===== config.mk =====
export PLATFORM = ihp-sg13g2
export DESIGN_NAME = serial_adder
export DESIGN_NICKNAME = d
export VERILOG_FILES = /design/src/rtl/serial_adder.sv
export SDC_FILE = /design/constraint.sdc
export NUM_CORES = 1
export LEC_CHECK = 0
export BUFFER_PORTS_ARGS = -buffer_cell sg13g2_buf_1
export CAP_MARGIN = 20
export CORE_MARGIN = 22
export CORE_UTILIZATION = 56
export CTS_BUF_LIST = sg13g2_buf_2 sg13g2_buf_4 sg13g2_buf_8
export DETAILED_ROUTE_END_ITERATION = 8
export GPL_TIMING_DRIVEN = 0
export PLACE_DENSITY = 0.79
export SLEW_MARGIN = 15
export SYNTH_ARGS = -nofsm -noshare
export SYNTH_HDL_FRONTEND = slang
export SYNTH_SLANG_ARGS = --single-unit

===== constraint.sdc =====
create_clock -name clk -period 1.1 [get_ports clk]
set_input_delay 0.22 -clock clk [delete_from_list [all_inputs] [get_ports clk]]
set_output_delay 0.22 -clock clk [all_outputs]
set_load 0.005 [all_outputs]

===== src/rtl/serial_adder.sv =====
// Bit-serial adder: one full-adder slice built from two half-adder cells and a carry flop
// processes operands LSB-first, one bit per clock, with valid/ready on both sides.

module half_adder (
  input  logic i_a,
  input  logic i_b,
  output logic o_s,
  output logic o_c
);
  assign o_s = i_a ^ i_b;
  assign o_c = i_a & i_b;
endmodule

// state | meaning
// IDLE  | waiting for operands, in_ready high
// RUN   | one bit of A+B added per cycle, LSB first
// DONE  | result held on Sum/Carry/Overflow until out_ready
module serial_adder #(
  parameter int WIDTH = 8
) (
  input  logic             clk,
  input  logic             rst,
  input  logic             in_valid,
  output logic             in_ready,
  input  logic [WIDTH-1:0] A,
  input  logic [WIDTH-1:0] B,
  input  logic             Cin,
  output logic             out_valid,
  input  logic             out_ready,
  output logic [WIDTH-1:0] Sum,
  output logic             Carry,
  output logic             Overflow,
  output logic             busy
);

  localparam int CW = (WIDTH > 1) ? $clog2(WIDTH) : 1;
  localparam logic [CW-1:0] LAST_BIT = CW'(WIDTH - 1);

  typedef enum logic [1:0] {
    S_IDLE = 2'd0,
    S_RUN  = 2'd1,
    S_DONE = 2'd2
  } state_t;

  state_t r_state;
  state_t w_state_nxt;

  logic [WIDTH-1:0] r_a_sh;
  logic [WIDTH-1:0] r_b_sh;
  logic [WIDTH-1:0] r_sum;
  logic [CW-1:0]    r_cnt;
  logic             r_c;
  logic             r_carry;
  logic             r_ovf;

  logic w_p;
  logic w_g;
  logic w_s;
  logic w_t;
  logic w_c_nxt;
  logic w_accept;
  logic w_last;

  half_adder u_ha0 (
    .i_a (r_a_sh[0]),
    .i_b (r_b_sh[0]),
    .o_s (w_p),
    .o_c (w_g)
  );

  half_adder u_ha1 (
    .i_a (w_p),
    .i_b (r_c),
    .o_s (w_s),
    .o_c (w_t)
  );

  assign w_c_nxt  = w_g | w_t;
  assign w_accept = in_valid && in_ready;
  assign w_last   = (r_state == S_RUN) && (r_cnt == LAST_BIT);

  always_ff @(posedge clk or posedge rst) begin
    if (rst) begin
      r_state <= S_IDLE;
    end else begin
      r_state <= w_state_nxt;
    end
  end

  always_comb begin
    w_state_nxt = r_state;
    case (r_state)
      S_IDLE: if (w_accept) w_state_nxt = S_RUN;
      S_RUN:  if (w_last) w_state_nxt = S_DONE;
      S_DONE: if (out_ready) w_state_nxt = S_IDLE;
      default: w_state_nxt = S_IDLE;
    endcase
  end

  always_comb begin
    in_ready  = 1'b0;
    out_valid = 1'b0;
    busy      = 1'b0;
    case (r_state)
      S_IDLE: in_ready  = 1'b1;
      S_RUN:  busy      = 1'b1;
      S_DONE: out_valid = 1'b1;
      default: in_ready = 1'b0;
    endcase
  end

  // Sum shifts in at the MSB so bit 0 lands at position 0 after WIDTH shifts.
  always_ff @(posedge clk or posedge rst) begin
    if (rst) begin
      r_a_sh  <= '0;
      r_b_sh  <= '0;
      r_sum   <= '0;
      r_cnt   <= '0;
      r_c     <= 1'b0;
      r_carry <= 1'b0;
      r_ovf   <= 1'b0;
    end else begin
      case (r_state)
        S_IDLE: begin
          if (w_accept) begin
            r_a_sh <= A;
            r_b_sh <= B;
            r_c    <= Cin;
            r_cnt  <= '0;
          end
        end
        S_RUN: begin
          r_sum  <= {w_s, r_sum[WIDTH-1:1]};
          r_a_sh <= r_a_sh >> 1;
          r_b_sh <= r_b_sh >> 1;
          r_c    <= w_c_nxt;
          if (w_last) begin
            r_carry <= w_c_nxt;
            r_ovf   <= r_c ^ w_c_nxt;
          end else begin
            r_cnt <= r_cnt + 1'b1;
          end
        end
        default: begin
        end
      endcase
    end
  end

  assign Sum      = r_sum;
  assign Carry    = r_carry;
  assign Overflow = r_ovf;

endmodule


==> flow_summary.yaml <==
layout:
  fill_cells: 212
  postLayoutCoreUtil: 0.727
  final_nets: 210
  design_area_um2: 3490
  area_growth_pct: 24.1
  n_antenna_cell: 0
  drive_above_1_share: 0.139
routing:
  metal3_length_um: 2030
  drt_iter0_drc: 71
  wl_metal2_um: 2880
  route.metal4.wl_um: 147
  num_vias: 1094
  highest_layer: "Metal5"
  route.detailed.drc: 0
  viasPerCell: 5.85
  drtPass1Iterations: 4
  antenna_left: 0
  wl_um: 5080
  wl_per_cell_um: 27.2
clocking:
  cts_root_buf: "buf_4"
  htree_levels: 3
  path_clk_slew_ps: 40
  cts.sinks: 32
  clk_latency_ps: 220
  postCtsHoldBufs: 0
  clock_path_buffers: 2
  cts_tree: "built"
  cts_made_buffers: 9
power_and_ir_drop:
  p_per_area_nw_per_um2: 1550
  leakage_nw: 110
  p_total_mw: 5.43
  ir_worst_vdd_uv: 12000
synthesis:
  synth_largest_area_cell: "dfrbpq_1"
  seq_area_frac_synth: 0.557
  ys_top_cells_by_count: "35 x mux2_1, 32 x dfrbpq_1, 9 x o21ai_1"
  ys_types: 25
  yosysTopAreaCellShare: 0.557
  ys_ff_latch: 32
  synthTopCellsByArea: "dfrbpq_1 56%, mux2_1 23%, buf_8 3.4%, o21ai_1 2.9%, nand2b_1 1.9%"
  post-synth-top-count-cell: "mux2_1"
  synth_warnings: 1
  ys.flop_type: "dfrbpq_1"
  postSynthCellCount: 122
  synth.avg_cell_area_um2: 23.1
  syn_nets: 143
  syn-cell-area_um2: 2810
timing:
  maxSlewViolCount: 0
  drv_fanout: 0
  period_share: 0.979
  hold_viol: 0
  slew_headroom: 0.904
  worst_pin_slew_ps: 240
  fmax_mhz: 928
  hold-worst-slack_ps: 150
  fin_crit_ps: 1080
  finalSetupViolations: 0
  fin_worst_skew_ps: 10.0
  rsz0062_at_grt: "true"
  setup_tns_ps: 0
critical_path:
  end_kind: "register"
  cp.required_ps: 1190
  cp_max_fo: 8
  start_kind: "register"
  critPathKind: "register to register"
  arrival_ps: 1170
hold_path:
  hp-class: "input pin to register"
global_routing:
  overflow: 0
  antenna_found_initial: 0
  grtUsageTotal: 0.0570
  grt_start_max_net_pins: 9
  grt_pass1_vias: 1175
  grt_pass1_wl_um: 7790
die:
  num_rows: 18
  initial_utilization: 0.586
  design.portCount: 34
  fp.coreArea_um2: 4800
  tap_cells: 0
  die_x_um: 115
  die_y_um: 115
  dieArea_um2: 13200
run:
  maxCapViolCount: 0
place:
  place_area_um2: 3130
  numPortBuffers: 33
  place.gp.congestion: 0.493
  place_hpwl_um: 3730
status:
  status: "finished clean"
-- where the power goes --
part	internal [mW]	total [mW]	switching, mW
Sequential	2.38	2.63	0.254
Clock	0.299	0.565	0.267
Combinational	1.46	2.23	0.769
Total	4.14	5.43	1.29
-- stage by stage --
step	worst slack, ps	std cells
after floorplan	118	122
after global placement	-119	155
after detailed placement	-480	166
after CTS	10.7	178
after global routing	-24.8	187
final	22.6	187
-- cell families (layout without fill, tap and decap cells) --
kind of cell | Yosys count | after routing | synth area share
compound gates | 19 | 19 | 0.0677
xor+xnor | 2 | 2 | 0.0103
buf+inv | 13 | 78 | 0.0658
flops | 32 | 32 | 0.557
mux | 36 | 36 | 0.233
simple gates | 20 | 20 | 0.0658
-- cell type report --
cell class,count,area (um2),share of cell area
multi-input cells,77,1060,0.304
repair buffers,56,543,0.155
clock buffers,9,131,0.0374
inverters,8,45.4,0.0130
flip-flops and latches,32,1570,0.450
plain buffers,5,140,0.0400
-- cells in the final DEF (no fill, tap or decap) --
| cell type | instances |
|---|---|
| nor2b_1 | 2 |
| a221oi_1 | 1 |
| nor3_1 | 1 |
| buf_1 | 49 |
| dfrbpq_2 | 2 |
| a21oi_1 | 5 |
| nand3b_1 | 1 |
| nand3_1 | 1 |
| or2_1 | 1 |
| nand2_1 | 4 |
| inv_1 | 7 |
| nand4_1 | 1 |
| buf_8 | 5 |
| mux2_1 | 35 |
| inv_2 | 1 |
| xor2_1 | 1 |
| buf_4 | 9 |
| o21ai_1 | 9 |
| buf_2 | 3 |
| nand2b_1 | 6 |
| nand2b_2 | 1 |
| dfrbpq_1 | 30 |
| xnor2_1 | 1 |
| a21o_1 | 3 |
| buf_16 | 4 |
| mux2_2 | 1 |
| a22oi_1 | 1 |
| nor2_1 | 1 |
| nor4_1 | 1 |
-- worst paths after layout --
check                      startpoint    endpoint  slack, ps  depth (start not counted)
setup / recovery           r_state[0]   r_b_sh[2]         20                          8
hold / removal              out_ready  r_state[1]        150                          2
setup reg to reg           r_state[0]   r_b_sh[2]         20                          8
hold reg to reg             r_b_sh[7]   r_b_sh[7]        310                          2
max in group asynchronous         rst       Carry        210                          5
min in group asynchronous         rst   r_b_sh[1]        340                          3
-- sequential cells by signal, summed over array words and instances, names as in the netlist --
name      flops
Overflow      1
Carry         1
r_a_sh        8
r_state       2
r_c           1
r_cnt         3
Sum           8
r_b_sh        8
-- repair_timing --
item                                    4_1_cts  5_1_grt
setup buffers                                 3        9
endpoints found under the setup margin       27       17
pin swaps                                     1        1
resized for setup                            13        7
-- metal layers --
metal / GRT usage / vias up
Metal3: 0.0811 / 21
Metal4: 0 / 3
Metal5: 0 / -
Metal2: 0.157 / 480
Metal1: - / 590
-- worst max-delay path: stages (launching register included) --
cell	delay, ps
dfrbpq_2	200
buf_8	80
buf_16	70
o21ai_1	130
buf_8	120
buf_16	70
buf_16	70
buf_16	70
mux2_1	150
(Power assumes the default switching activity.)
